`config.mk`:
```
export PLATFORM = asap7
export DESIGN_NAME = calc_display_flat
export DESIGN_NICKNAME = d
export VERILOG_FILES = /design/src/rtl/calc_display_if.sv /design/src/rtl/calc_display.sv /design/src/flat_wrapper.sv
export SDC_FILE = /design/constraint.sdc
export NUM_CORES = 1
export LEC_CHECK = 0
export ABC_AREA = 1
export BUFFER_PORTS_ARGS = -buffer_cell BUFx4_ASAP7_75t_R
export CAP_MARGIN = 0
export CORE_MARGIN = 0.75
export CORE_UTILIZATION = 48
export CORNER = BC
export CTS_BUF_LIST = BUFx8_ASAP7_75t_R
export CTS_CLUSTER_SIZE = 24
export DETAILED_ROUTE_END_ITERATION = 10
export GPL_TIMING_DRIVEN = 1
export PLACE_DENSITY = 0.69
export REMOVE_ABC_BUFFERS = 1
export SYNTH_ARGS = -nofsm -noshare
export SYNTH_HDL_FRONTEND = slang
export SYNTH_SLANG_ARGS = --single-unit
```
`constraint.sdc`:
```
# times in ps, capacitances in fF
create_clock -name clock -period 190 [get_ports clock]
set_input_delay 28.5 -clock clock [delete_from_list [all_inputs] [get_ports clock]]
set_output_delay 28.5 -clock clock [all_outputs]
set_load 10 [all_outputs]
```
`src/rtl/calc_display_if.sv`:
```
// Core-to-display link for calc_display: serial digit stream in, multiplexed
// seven-segment drive out.
interface calc_display_if;
    logic [1:0] status;
    logic [3:0] data;
    logic [3:0] pos;
    logic [7:0] an;
    logic [6:0] seg;
    logic       dp;
    logic       frame_done;

    modport master (output status, data, pos, input an, seg, dp, frame_done);
    modport slave  (input status, data, pos, output an, seg, dp, frame_done);
endinterface

```
`src/rtl/calc_display.sv`:
```
// 8-digit seven-segment display stage: shadow/live frame buffering, status overrides, scan.
// Optional leading-zero blanking is enabled with `define CALC_DISPLAY_LZB_EN.
module calc_display #(
    parameter int DIV_W = 16
) (
    input logic           clock,
    input logic           reset,
    calc_display_if.slave bus
);
    typedef enum logic [1:0] {IDLE, CAPTURE, COMMIT} state_t;

    localparam logic [6:0] SEG_BLANK = 7'b1111111;

    state_t            state_q, state_d;
    logic [1:0]        status_q;
    logic [DIV_W-1:0]  div_q;
    logic [2:0]        idx_q;
    logic [7:0]        an_q;
    logic [6:0]        seg_q;
    logic [7:0][3:0]   shadow_q, live_q;
    logic [7:0]        show;
    logic [6:0]        pat;
    logic              tick, printing, wr_en;
    logic [2:0]        wr_idx;

    function automatic logic [6:0] dec(input logic [3:0] d);
        case (d)
            4'd0:    dec = 7'b1000000;
            4'd1:    dec = 7'b1111001;
            4'd2:    dec = 7'b0100100;
            4'd3:    dec = 7'b0110000;
            4'd4:    dec = 7'b0011001;
            4'd5:    dec = 7'b0010010;
            4'd6:    dec = 7'b0000010;
            4'd7:    dec = 7'b1111000;
            4'd8:    dec = 7'b0000000;
            4'd9:    dec = 7'b0010000;
            default: dec = SEG_BLANK;
        endcase
    endfunction

    assign tick     = &div_q;
    assign printing = (bus.status == 2'b11);
    // pos==k carries digit k-1; pos==8 wraps to index 7 in three bits
    assign wr_idx   = bus.pos[2:0] - 3'd1;

    always_comb begin
        state_d = state_q;
        wr_en   = 1'b0;
        case (state_q)
            IDLE: if (printing && bus.pos == 4'd1) begin
                wr_en   = 1'b1;
                state_d = CAPTURE;
            end
            CAPTURE: begin
                if (!printing || bus.pos == 4'd0 || bus.pos > 4'd8) begin
                    state_d = IDLE;
                end else if (bus.pos >= 4'd2) begin
                    wr_en = 1'b1;
                    if (bus.pos == 4'd8) state_d = COMMIT;
                end
            end
            COMMIT:  state_d = IDLE;
            default: state_d = IDLE;
        endcase
    end

    always_ff @(posedge clock or negedge reset) begin
        if (!reset) begin
            state_q  <= IDLE;
            status_q <= 2'b10;
            shadow_q <= '0;
            live_q   <= '0;
        end else begin
            state_q  <= state_d;
            status_q <= bus.status;
            if (wr_en) shadow_q[wr_idx] <= bus.data;
            if (state_q == COMMIT) live_q <= shadow_q;
        end
    end

`ifdef CALC_DISPLAY_LZB_EN
    logic [7:0] show_q, show_d;
    logic       nz_above;

    // Visibility is derived from the frame being committed so it lands with live_q
    always_comb begin
        show_d    = 8'h01;
        nz_above  = 1'b0;
        for (int k = 7; k >= 1; k--) begin
            nz_above  = nz_above | (shadow_q[k] != 4'd0);
            show_d[k] = nz_above;
        end
    end

    always_ff @(posedge clock or negedge reset) begin
        if (!reset)                 show_q <= 8'h01;
        else if (state_q == COMMIT) show_q <= show_d;
    end

    assign show = show_q;
`else
    assign show = 8'hFF;
`endif

    always_comb begin
        pat = SEG_BLANK;
        case (status_q)
            2'b00: case (idx_q)
                3'd3:       pat = 7'b0000110;
                3'd2, 3'd1: pat = 7'b0101111;
                3'd0:       pat = 7'b0100011;
                default:    pat = SEG_BLANK;
            endcase
            2'b01:   pat = 7'b0111111;
            default: pat = show[idx_q] ? dec(live_q[idx_q]) : SEG_BLANK;
        endcase
    end

    // an and seg load together on a tick so a digit never shows its neighbour's segments
    always_ff @(posedge clock or negedge reset) begin
        if (!reset) begin
            div_q <= '0;
            idx_q <= 3'd0;
            an_q  <= 8'hFF;
            seg_q <= SEG_BLANK;
        end else begin
            div_q <= div_q + 1'b1;
            if (tick) begin
                an_q  <= ~(8'd1 << idx_q);
                seg_q <= pat;
                idx_q <= idx_q + 3'd1;
            end
        end
    end

    assign bus.an         = an_q;
    assign bus.seg        = seg_q;
    assign bus.dp         = 1'b1;
    assign bus.frame_done = (state_q == COMMIT);
endmodule
```
`src/flat_wrapper.sv`:
```
// flat-port wrapper written by rule: the top's interface ports become plain ports
module calc_display_flat 
#(
    parameter int DIV_W = 16
)
  (clock, reset, bus_status, bus_data, bus_pos, bus_an, bus_seg, bus_dp, bus_frame_done);
  calc_display_if bus_i ();
  input logic clock;
  input logic reset;
  input wire logic [$bits(bus_i.status)-1:0] bus_status;
  input wire logic [$bits(bus_i.data)-1:0] bus_data;
  input wire logic [$bits(bus_i.pos)-1:0] bus_pos;
  output wire logic [$bits(bus_i.an)-1:0] bus_an;
  output wire logic [$bits(bus_i.seg)-1:0] bus_seg;
  output wire logic [$bits(bus_i.dp)-1:0] bus_dp;
  output wire logic [$bits(bus_i.frame_done)-1:0] bus_frame_done;
  assign bus_i.status = bus_status;
  assign bus_i.data = bus_data;
  assign bus_i.pos = bus_pos;
  assign bus_an = bus_i.an;
  assign bus_seg = bus_i.seg;
  assign bus_dp = bus_i.dp;
  assign bus_frame_done = bus_i.frame_done;
  calc_display #(.DIV_W(DIV_W)) u_core (.clock(clock), .reset(reset), .bus(bus_i));
endmodule
```
=== Word level (Yosys, flattened, before mapping) ===
Memories as Yosys holds them, arrays and structs flattened.
Index checks and enable logic that the tools add are counted.

* Add/subtract/negate cells: 3
* $mul: 0
* Div/mod/pow operators: 0
* Order comparisons: 5
* Equal/unequal tests: 12
* Shifts and indexed selects: 1
* Mux-type cells: 18
* Bitwise operators: 1
* Reductions and logical operators: 12

{| class="wikitable"
|+ Operator list
! kind !! number
|-
| bitwise mux 32 bit || 1
|-
| one-hot mux 7 bit (3 select lines) || 1
|-
| adder 16 x 1 -> 16 bit, second input constant || 1
|-
| AND reduction 16 bit || 1
|-
| one-hot mux 7 bit (2 select lines) || 1
|-
| binary-select mux 4 bit (select 3 bit) || 1
|-
| demux 4 bit (select 3 bit) || 1
|-
| < comparator 3 x 4 -> 1 bit, second input constant || 2
|-
| 2-to-1 mux 2 bit || 4
|-
| 2-to-1 mux 4 bit || 2
|-
| inverter 8 bit || 1
|-
| left shift 1 x 3 -> 8 bit, first input constant || 1
|-
| 2-to-1 mux 7 bit || 1
|-
| == test 3 x 2 -> 1 bit, second input constant || 2
|-
| != test 3 x 1 -> 1 bit, second input constant || 2
|-
| == test 2 x 1 -> 1 bit, second input constant || 2
|-
| == test 2 bit, second input constant || 2
|-
| == test 4 x 1 -> 1 bit, second input constant || 1
|-
| == test 4 bit, second input constant || 1
|-
| >= comparator 4 x 2 -> 1 bit, second input constant || 1
|-
| greater-than comparator 4 bit, second input constant || 1
|-
| logical NOT 2 bit || 2
|-
| logical NOT 4 bit || 1
|-
| 2-to-1 mux 1 bit || 4
|-
| 13 further kinds || 15
|}

* Register bits after elaboration: 102
* Latch bits: 0
* Memory bits (writable): 0
* Bits in read-only memories: 120
* Bits of input ports: 12
* Output and inout bits: 17
* Logic and storage cells: 76
* Memories: 2

{| class="wikitable"
|+ Memories
! name !! depth !! bits a word !! rd ports !! clocked after Yosys merged registers in !! write ports !! RTL line !! source
|-
| (no name shown) || 16 || 7 || 1 || 0 || 0 || calc_display.sv:27 || <nowiki>case (d)</nowiki>
|-
| (no name shown) || 8 || 1 || 1 || 0 || 0 || calc_display.sv:116 || <nowiki>default: pat = show[idx_q] ? dec(live_q[idx_q]) : SEG_BLANK;</nowiki>
|}

=== Longest topological paths before layout ===
Gate-level depths: netlist of run 1.

* Depth in word-level cells: 6
* Depth in mapped cells: 12
* Depth with buffers taken out: 11

=== Worst setup path before layout of run 1 ===
OpenSTA, ideal clock, no wires.

* Path type: reg2reg
* Start: reg u_core.div_q[0]
* End: reg u_core.idx_q[2]
* Setup time: 14.7 ps
* Data arrival time: 204.5 ps
* Required time: 175.3 ps
* Setup slack: -29.2 ps
* Stages on the path, launching flop included: 11
* Buffers on the path: 0
* Clock period less this slack: 219.2 ps
* Cell sequence: DFFASRHQNx1 NOR2x2 AND2x4 NAND2x2 NOR2x2 NAND2x2 NOR2x2 NAND2x2 NOR2x1 AND2x4 XOR2x2

* Longest elaborated chain between the ends: 1

{| class="wikitable"
|+ RTL lines
! item !! RTL line !! source
|-
| from (decl) || calc_display.sv:16 || <nowiki>logic [DIV_W-1:0] div_q;</nowiki>
|-
| from (signal assigned) || calc_display.sv:128 || <nowiki>div_q <= div_q + 1'b1;</nowiki>
|-
| AND reduction 16 bit || calc_display.sv:42 || <nowiki>assign tick = &div_q;</nowiki>
|-
| to (signal assigned) || calc_display.sv:132 || <nowiki>idx_q <= idx_q + 3'd1;</nowiki>
|-
| to (decl) || calc_display.sv:17 || <nowiki>logic [2:0] idx_q;</nowiki>
|}

Every way passes these cells.
A chain may end at the register's enable or synchronous reset.

=== Final worst setup path of run 1 ===
* Start: reg u_core.idx_q[0]
* End: reg u_core.seg_q[0], in the netlist u_core.bus.seg[0]

* Longest elaborated chain between the ends: 5
* Elaborated cells on any way between the ends: 13
* Those cells by class: eq/ne (3); mux (6); reduce/logical (2); memory (2)

{| class="wikitable"
|+ RTL lines
! item !! RTL line !! source
|-
| binary-select mux 4 bit (select 3 bit) || calc_display.sv:116 ||
|-
| 2-to-1 mux 4 bit (not written as such) || calc_display.sv:116 ||
|-
| memory read (16 x 7 bit) || -- ||
|-
| 2-to-1 mux 7 bit || calc_display.sv:116 ||
|-
| one-hot mux 7 bit (2 select lines) (*) || calc_display.sv:108 || <nowiki>case (status_q)</nowiki>
|-
| to (signal assigned) || calc_display.sv:131 || <nowiki>seg_q <= pat;</nowiki>
|-
| to (decl) || calc_display.sv:19 || <nowiki>logic [6:0] seg_q;</nowiki>
|}

Mark *: on every way between the ends. The rest lies on a longest branch, timed or not. The select of a mux whose other input is x is not followed.

==> results.md, run 1 <==
- Antenna viol nets, final: 0
- Critical Path RT: 219 ps
- WL M3: 700 um
- CTS root buffer: BUFx8
- Die W: 14.43 um
- Global route overflow: 0
- Largest net degree at the start of global routing: 38
- Vias per cell: 5.922
- CP Class: flip-flop to flip-flop
- Max cap viols: 0
- DRC: 0
- Worst clock skew: 4.215 ps
- Fmax: 4637 MHz
- M4 routed WL: 74 um
- Mapped Cells: 544
- Setup crit start: u_core.idx_q[0]
- Row count: 47
- Unique masters post-synth: 36
- Worst Path Buf+Inv: 2
- M2 WL: 496 um
- Setup TNS: -446.8 ps
- Endpoints failing setup: 38
- Area grow syn2layout: 21.91%
- Die span in y: 14.43 um
- Max rail drop VDD: 4.608 mV
- Failing checks: negative setup slack
- DR vias: 4921
- Startpoint Class: flip-flop
- Starting Density: 48.96%
- Vias in the first global route: 4819
- Cts bufs inserted: 9
- RSZ-0062 raised after global routing: yes
- Hold wc startpoint: bus_data[2]
- Gpl congestion: 0.5348
- Setup WS post-layout: -25.66 ps
- Async S/R FF share, synth: 100.0%
- Full die area: 208.1 um^2
- Top delay family on crit path: simple AND/OR/NAND/NOR gates
- Maximum clock insertion buffer count: 2
- Hold slack: 9.231 ps
- Crit Path Max Fanout: 8
- Fillers: 860
- Clock-pin slew on the worst setup and hold paths: 15 ps
- First-pass GRT wire length: 2215 um
- Slew @ Worst Pin: 81.27 ps
- R2R setup slack: -26 ps
- HPWL after DPL: 985.2 um
- Drt first pass iters: 3
- Seq cells post-synth: 102
- Critical path arrival: 244 ps
- Routed wire length: 1289 um
- Ant diodes: 0
- Fin util: 59.69%
- CP peak stage delay: 47 ps
- Final total power: 0.001268 W
- Synthesized area: 80.19 um^2
- CTS tree: done
- Min-delay worst type: primary input to flip-flop
- CTS Sinks: 102
- Slew Limit Headroom: 74.60%
- Nets: 745
- Status: finished, violations left
- Drt first-iter violations: 111
- Worst path slowest cell: DFFASRHQNx1
- Crit. End Element: flip-flop
- Leak Pwr: 54.23 nW
- DR top layer: M5
- Post-detailed-route wirelength per cell: 1.551 um
- Fraction of layout cells with a size suffix above 1: 25.37%
- Pwr dens: 12970 mW/mm^2
- Seq/Total Area, Yosys: 48.22%
- R2R Path Start: u_core.idx_q[0]
- I/O pin total: 29
- Clock latency on the worst-skew pair: 44 ps
- Final hold violations: 0
- Level count of the clock H-tree: 3
- Tot GR Track Use: 8.134%
- Core area: 163.8 um^2
- Most common cell after layout, fill and taps aside: TIEHIx1
- Period utilization: 113.5%
- Ys flop type: DFFASRHQNx1
- Ys Warns: 1
- # port buffers: 27
- Most frequent cells in the layout: TIEHIx1 (103), DFFASRHQNx1 (102), NOR2x1 (73)
- Final min period: 215.7 ps
- Cells along the critical path: BUFx6f > BUFx6f > NOR2x1 > OAI21x1 > AOI21x1 > NOR2x2 > NAND2x1 > NAND2x1 > AND2x2 > OAI21x1 > AOI21x1
- Slew Viols, Final: 0
- Avg Inst Size Synth: 0.1474 um^2
-- worst paths after layout --
kind	endpoint	cells past startpoint
worst max-delay path	u_core.bus.seg[0]	11
worst min-delay path	u_core.shadow_q[6]	2
worst max register to register	u_core.bus.seg[0]	11
worst min register to register	u_core.bus.an[1]	1
max in group asynchronous	u_core.shadow_q[1]	3
min in group asynchronous	u_core.status_q[0]	2
-- registers in the layout, summed over array words and instances, names as in the netlist --
name / cells
u_core.bus.seg: 7
u_core.bus.an: 8
u_core.idx_q: 3
u_core.status_q: 2
u_core.live_q: 32
u_core.div_q: 16
u_core.shadow_q: 32
u_core.state_q: 2
-- layout make-up --
cell class / instances / area, um^2 / area share (%)
Clock inverter: 5 / 0.6415 / 0.6562
Sequential cell: 102 / 38.67 / 39.55
Clock buffer: 10 / 1.750 / 1.790
Tap cell: 94 / 2.741 / 2.804
Inverter: 76 / 3.528 / 3.609
Multi-Input combinational cell: 342 / 36.09 / 36.91
Timing Repair Buffer: 99 / 9.842 / 10.07
Tie cell: 103 / 4.505 / 4.609
-- synthesized netlist by cell type, types with 10 or more instances --
master / instances / area (um^2)
NAND3x1: 11 / 1.764
AOI21x1: 37 / 4.316
NAND2x1: 48 / 4.199
BUFx2: 12 / 0.8748
AND2x2: 19 / 1.662
XOR2x2: 11 / 1.764
AND3x1: 10 / 0.8748
OAI21x1: 36 / 4.199
DFFASRHQNx1: 102 / 38.67
NOR2x1: 79 / 6.911
INVx1: 69 / 3.018
AO21x1: 48 / 4.199
-- power by group --
group	total, W	switching (W)	internal (W)	leakage, nW
sequential	0.000583	0.0000218	0.000561	11.0
clock	0.000541	0.000286	0.000255	1.83
combinational	0.000144	0.0000891	0.0000546	41.4
-- per-layer routing --
metal  up-vias  global-route usage (%)
M1        1970                       -
M2        2762                   17.43
M3         166                   17.79
M4          23                   2.594
M5           0                   1.701
M6           0                       0
M7           -                       0
-- stage by stage --
| stage | instances | setup slack (ps) | instance area [um^2] |
|---|---|---|---|
| global placement | 802 | -18.10 | 93.22 |
| detailed placement | 802 | -21.58 | 93.22 |
| finish | 831 | -25.66 | 97.76 |
| CTS | 824 | -23.97 | 96.78 |
| floorplan | 621 | -135.6 | 81.90 |
| global route | 831 | -32.18 | 97.76 |
-- worst reg2reg max path, stage delays in order, from the launching register on --
cell and delay, ps:
DFFASRHQNx1 47, BUFx6f 20, BUFx6f 18, NOR2x1 11, OAI21x1 14, AOI21x1 12
NOR2x2 15, NAND2x1 11, NAND2x1 17, AND2x2 18, OAI21x1 7, AOI21x1 9
-- timing repair --
action                                  4_1_cts  5_1_grt
endpoints found under the setup margin       30       42
hold endpoints to repair                      3        2
gates resized for setup                      12        6
setup buffers                                 3        5
gates cloned                                  1        1
pin swaps                                    20       24
hold buffers                                  3        2
-- cells by family after synthesis --
group	synth area share, %
buffers and inverters	7.800
AND/OR/NAND/NOR	24.31
XOR/XNOR	2.818
flip-flops	48.22
AO/OA/AOI/OAI	16.80
other	0.05455
Power figures use the tool's default switching activity.
==> run 2, diff against run 1 <==
--- a/config.mk
+++ b/config.mk
@@ -16,5 +16,5 @@
 export DETAILED_ROUTE_END_ITERATION = 10
 export GPL_TIMING_DRIVEN = 1
-export PLACE_DENSITY = 0.69
+export PLACE_DENSITY_LB_ADDON = 0.05
 export REMOVE_ABC_BUFFERS = 1
 export SYNTH_ARGS = -nofsm -noshare
--- a/constraint.sdc
+++ b/constraint.sdc
@@ -3,3 +3,3 @@
 set_input_delay 28.5 -clock clock [delete_from_list [all_inputs] [get_ports clock]]
 set_output_delay 28.5 -clock clock [all_outputs]
-set_load 10 [all_outputs]
+set_load 1 [all_outputs]
==> run 2 against run 1 <==
Net effect: the run still ends with negative setup slack unresolved; worst hold slack lost 4.5 ps; maximum frequency is 1.9% higher; die area unchanged; combinational power is essentially flat; routed wire length grew 4.6%; critical endpoint is now u_core.bus.seg[1]; largest power group unchanged.
==> results.md, run 2 (same netlist as run 1, synthesis figures left out) <==
- Slew @ Worst Pin: 87.25 ps
- Crit Path Max Fanout: 8
- Global route overflow: 0
- Drt first-iter violations: 126
- Row count: 47
- Core area: 163.8 um^2
- Min-delay worst type: primary input to async pin
- Period utilization: 111.4%
- Slew Viols, Final: 0
- Critical Path RT: 217 ps
- Fmax: 4723 MHz
- Fillers: 877
- Worst clock skew: 2.786 ps
- Setup TNS: -423.4 ps
- Setup WS post-layout: -21.73 ps
- First-pass GRT wire length: 2241 um
- Leading registers by flop count: u_core.live_q: 32 flops, u_core.shadow_q: 32 flops, u_core.div_q: 16 flops
- Drt first pass iters: 4
- # port buffers: 27
- Seq pwr share: 46.0%
- Final min period: 211.7 ps
- Worst r2r dst: u_core.bus.seg[1]
- HPWL after DPL: 1006 um
- Post-detailed-route wirelength per cell: 1.630 um
- Antenna viol nets, final: 0
- Max rail drop VDD: 5.043 mV
- Cts bufs inserted: 9
- RSZ-0062 raised after global routing: yes
- DR vias: 4958
- CTS root buffer: BUFx8
- Max cap viols: 0
- Endpoints failing setup: 37
- Worst Path Buf+Inv: 1
- CP Class: flip-flop to flip-flop
- Starting Density: 48.96%
- Failing checks: negative setup slack
- GR Util M4: 1.610%
- Fraction of layout cells with a size suffix above 1: 24.83%
- Maximum clock insertion buffer count: 2
- Cells along the critical path: NOR2x2 > AND2x4 > NAND2x2 > NOR2x2 > NAND2x2 > NOR2x2 > NAND2x2 > NOR3x2 > BUFx6f > OAI21x1
- Largest net degree at the start of global routing: 41
- Most common cell after layout, fill and taps aside: TIEHIx1
- Clock power frac: 42.8%
- M2 Use GR: 18.89%
- R2R cell count: 10
- Level count of the clock H-tree: 3
- I/O pin total: 29
- Routed wire length: 1348 um
- GR Layer Usage M3: 17.60%
- Pwr dens: 13030 mW/mm^2
- Tot GR Track Use: 8.353%
- Slew Limit Headroom: 72.73%
- Nets: 741
- Critical path arrival: 239 ps
- Sw Share: 30.27%
- Fin util: 59.57%
- Clock-pin slew on the worst setup and hold paths: 14 ps
- Hold slack: 4.747 ps
- R2R setup slack: -22 ps
- Vias in the first global route: 4695
- Crit. End Element: flip-flop
- Ant diodes: 0
- CTS Sinks: 102
- Worst path slowest cell: DFFASRHQNx1
- Top delay family on crit path: simple AND/OR/NAND/NOR gates
- Gpl congestion: 0.5356
- Layer with the highest usage: M2
- Internal: 0.0008860 W
- Die span in y: 14.43 um
- Clock latency on the worst-skew pair: 42 ps
- R2R Path Start: u_core.div_q[0]
- Startpoint Class: flip-flop
- DRC: 0
- Die W: 14.43 um
- Status: finished, violations left
- Final hold violations: 0
- CTS tree: done
- Net load switching power: 0.0003846 W
- Leak Pwr: 54.06 nW
- Combinational share of power: 11.2%
- Most frequent cells in the layout: TIEHIx1 (103), DFFASRHQNx1 (102), NOR2x1 (77)
- Full die area: 208.1 um^2
- Area grow syn2layout: 21.65%
- CP peak stage delay: 48 ps
- Vias per cell: 5.995
==> run 2: cell count changes in the layout (fill, tap and decap cells not counted), sizes merged <==
| cell | before | now |
|---|---|---|
| BUF | 109 | 106 |
| INV | 80 | 79 |
==> run 2: final cells by class <==
type / count / area (um^2) / area share, %
inverters: 76 / 3.762 / 3.856
clock inverters: 4 / 0.2624 / 0.2690
well taps: 94 / 2.741 / 2.810
clock buffers: 11 / 1.925 / 1.973
multi-input cells: 342 / 36.11 / 37.02
tie cells: 103 / 4.505 / 4.618
repair buffers: 95 / 9.579 / 9.819
flip-flops and latches: 102 / 38.67 / 39.64
==> run 2: how the worst max path moves through the flow <==
stage | startpoint | end | slack [ps] | cells after the start
after floorplan | u_core.idx_q[0] | u_core.bus.seg[5] | -102 | 10
after global placement | u_core.idx_q[0] | u_core.bus.seg[0] | -16 | 11
after detailed placement | u_core.div_q[1] | u_core.idx_q[2] | -19 | 10
after CTS | u_core.div_q[0] | u_core.bus.seg[1] | -21 | 10
after global routing | u_core.div_q[0] | u_core.bus.seg[6] | -30 | 10
final | u_core.div_q[0] | u_core.bus.seg[1] | -22 | 10
==> run 2: power by group through the flow <==
stage / clock network (W) / registers [W] / logic, W
6_report: 0.000543 / 0.000584 / 0.000143
5_1_grt: 0.000575 / 0.000586 / 0.000151
4_1_cts: 0.000551 / 0.000585 / 0.000139
3_5_place_dp: 0 / 0.000598 / 0.000138
3_3_place_gp: 0 / 0.000598 / 0.000136
2_1_floorplan: 0 / 0.000594 / 0.0000905
==> run 2: what timing repair did <==
action / CTS / global route
setup buffers: 5 / 6
endpoints found under the setup margin: 29 / 45
cloned: 1 / 1
resized for setup: 8 / 10
endpoints found under the hold margin: 2 / 2
pin swaps: 36 / 16
hold buffers: 2 / 2
==> run 2: worst reg2reg max path, delay by kind of cell, from the launching register on <==
family | cells | stage delay (ps)
compound gates | 1 | 11
buf+inv | 1 | 26
flops | 1 | 48
simple gates | 8 | 113
==> run 2: routing by layer <==
metal | up-vias | wire length, um
M7 | - | 0
M6 | 0 | 0
M5 | 0 | 29
M4 | 22 | 55
M3 | 140 | 719
M2 | 2833 | 544
M1 | 1963 | -
==> run 2: per-stage QoR <==
stage               cell area (um^2)  total power [W]  worst slack (ps)  cells
floorplan                      81.90        0.0006842            -102.1    621
global placement               92.93        0.0007341            -16.49    796
detailed placement             92.93        0.0007362            -19.26    796
CTS                            96.04         0.001275            -21.03    819
global route                   97.55         0.001312            -29.72    827
finish                         97.55         0.001271            -21.73    827
==> run 3, diff against run 2 <==
- CORE_ASPECT_RATIO: not set -> 1.75
- SETUP_SLACK_MARGIN: not set -> 2.0
==> run 3 against run 2 <==
Net effect: the flow still finishes with violations (negative setup slack); critical path type unchanged; cell count is 5.0% higher; clock skew up 0.32 ps; maximum frequency shrank 1.2%.
==> results.md, run 3 (same netlist as run 1, synthesis figures left out) <==
- Worst clock skew: 3.102 ps
- Vias in the first global route: 4749
- DRC: 0
- Max rail drop VDD: 6.570 mV
- First-pass GRT wire length: 2281 um
- Endpoints failing setup: 37
- DR vias: 4860
- Hold wc startpoint: bus_status[0]
- Seq pwr share: 45.3%
- Fillers: 909
- HPWL after DPL: 1057 um
- Clock latency on the worst-skew pair: 43 ps
- Clock-pin slew on the worst setup and hold paths: 15 ps
- Combinational share of power: 11.5%
- CTS root buffer: BUFx8
- Final total power: 0.001286 W
- Footprint of the multi-input gates: 36.84 um^2
- Maximum clock insertion buffer count: 2
- Min-delay worst type: primary input to flip-flop
- Setup WS post-layout: -24.30 ps
- Area grow syn2layout: 24.60%
- I/O pin total: 29
- Most frequent cells in the layout: TIEHIx1 (103), DFFASRHQNx1 (102), NOR2x1 (76)
- Slew Limit Headroom: 73.51%
- Critical path arrival: 243 ps
- R2R setup slack: -24 ps
- Drt first-iter violations: 100
- Global route overflow: 0
- Largest net degree at the start of global routing: 37
- R2R cell count: 12
- Pwr dens: 12870 mW/mm^2
- Drt first pass iters: 4
- Most common cell after layout, fill and taps aside: TIEHIx1
- Pre-CTS setup slack: -21.49 ps
- Vias per cell: 5.599
- Period utilization: 112.8%
- CP peak stage delay: 47 ps
- RSZ-0062 raised after global routing: yes
- Sw Share: 31.75%
- CTS tree: done
- Fin util: 60.43%
- Inst Count DP: 834
- Max cap viols: 0
- R2R Path Start: u_core.idx_q[0]
- Crit Path Max Fanout: 17
- Gpl congestion: 0.5814
- Antenna viol nets, final: 0
- Die span in y: 18.60 um
- Fraction of layout cells with a size suffix above 1: 26.68%
- Critical Path RT: 218 ps
- Starting Density: 48.50%
- Row count: 63
- Tot GR Track Use: 8.648%
- Slew @ Worst Pin: 84.75 ps
- Cts bufs inserted: 9
- Internal: 0.0008773 W
- Hold slack: 2.803 ps
- Crit. End Element: flip-flop
- Ant diodes: 0
- Failing checks: negative setup slack
- Sequential cell area: 38.67 um^2
- Leading registers by flop count: u_core.live_q: 32 flops, u_core.shadow_q: 32 flops, u_core.div_q: 16 flops
- Hold Crit Depth: 2
- Nets: 749
- Slew Viols, Final: 0
- Leak Pwr: 55.61 nW
- Post-detailed-route wirelength per cell: 1.567 um
- Startpoint Class: flip-flop
- Most numerous cell on the critical path: AOI21x1
- CP Class: flip-flop to flip-flop
- Core area: 165.3 um^2
- Cells along the critical path: BUFx6f > INVx6 > NOR2x1 > OAI21x1 > AOI21x1 > NOR2x2 > BUFx3 > AOI21x1 > NAND2x1 > OAI21x1 > NAND2x1 > AOI21x1
- Clock power frac: 43.2%
- Final min period: 214.3 ps
- CTS Sinks: 102
- Status: finished, violations left
- Worst path slowest cell: DFFASRHQNx1
- Final non-filler cell total: 868
- Net load switching power: 0.0004082 W
- Hold Path End: u_core.status_q[0]
- Final hold violations: 0
- Worst r2r dst: u_core.bus.seg[3]
- Fmax: 4666 MHz
- Die W: 11.27 um
- Routed wire length: 1360 um
- Full die area: 209.6 um^2
- # port buffers: 27
- Level count of the clock H-tree: 3
## run 3: through the flow
step                      setup TNS, ps  cell area (um^2)
final                            -426.4             99.92
after global routing             -697.1             99.92
after CTS                        -434.4             99.09
after detailed placement         -455.4             94.39
after global placement           -400.6             94.39
after floorplan                   -3484             81.90
## run 3: per-layer routing
layer / vias to the layer above / track usage [%] / routed length, um
M4: 24 / 1.450 / 45
M6: 0 / 0 / 0
M7: - / 0 / 0
M2: 2733 / 16.91 / 455
M5: 0 / 2.810 / 42
M1: 1973 / - / -
M3: 130 / 20.42 / 818
## run 3: worst max path at each step
| stage | slack (ps) | cells past startpoint | start | to |
|---|---|---|---|---|
| after CTS | -24 | 11 | u_core.idx_q[0] | u_core.bus.seg[0] |
| after detailed placement | -21 | 11 | u_core.idx_q[0] | u_core.bus.seg[5] |
| final | -24 | 12 | u_core.idx_q[0] | u_core.bus.seg[3] |
| after floorplan | -102 | 10 | u_core.idx_q[0] | u_core.bus.seg[5] |
| after global routing | -33 | 11 | u_core.idx_q[0] | u_core.bus.seg[0] |
| after global placement | -17 | 11 | u_core.idx_q[0] | u_core.bus.seg[0] |
## run 3: timing repair
| action | in CTS | in global routing |
|---|---|---|
| endpoints found under the setup margin | 37 | 47 |
| hold buffers | 4 | 0 |
| pin swaps | 40 | 21 |
| cloned | 3 | 0 |
| setup buffers | 7 | 6 |
| resized for setup | 11 | 7 |
| hold endpoints to repair | 16 | 0 |
## run 3: cell type report
| type | instances | share of cell area (%) |
|---|---|---|
| clock buffer | 10 | 1.751 |
| timing repair buffer | 103 | 10.21 |
| sequential | 102 | 38.70 |
| multi-input combinational | 342 | 36.87 |
| clock inverter | 6 | 0.7442 |
| inverter | 76 | 3.531 |
| tie | 103 | 4.509 |
| tap | 126 | 3.677 |
## run 3: power by group through the flow
stage / sequential [W] / clock [W] / combinational [W]
after floorplan: 0.000594 / 0 / 0.0000905
after global placement: 0.000596 / 0 / 0.000138
after detailed placement: 0.000596 / 0 / 0.000139
after CTS: 0.000583 / 0.000567 / 0.000144
after global routing: 0.000584 / 0.000588 / 0.000157
final: 0.000582 / 0.000556 / 0.000148
## run 3: worst max-delay path, delay by kind of cell (launching register included)
family / cells / cell delay, ps
flip-flops: 1 / 47
AO/OA/AOI/OAI: 5 / 53
AND/OR/NAND/NOR: 4 / 46
buffers and inverters: 3 / 50
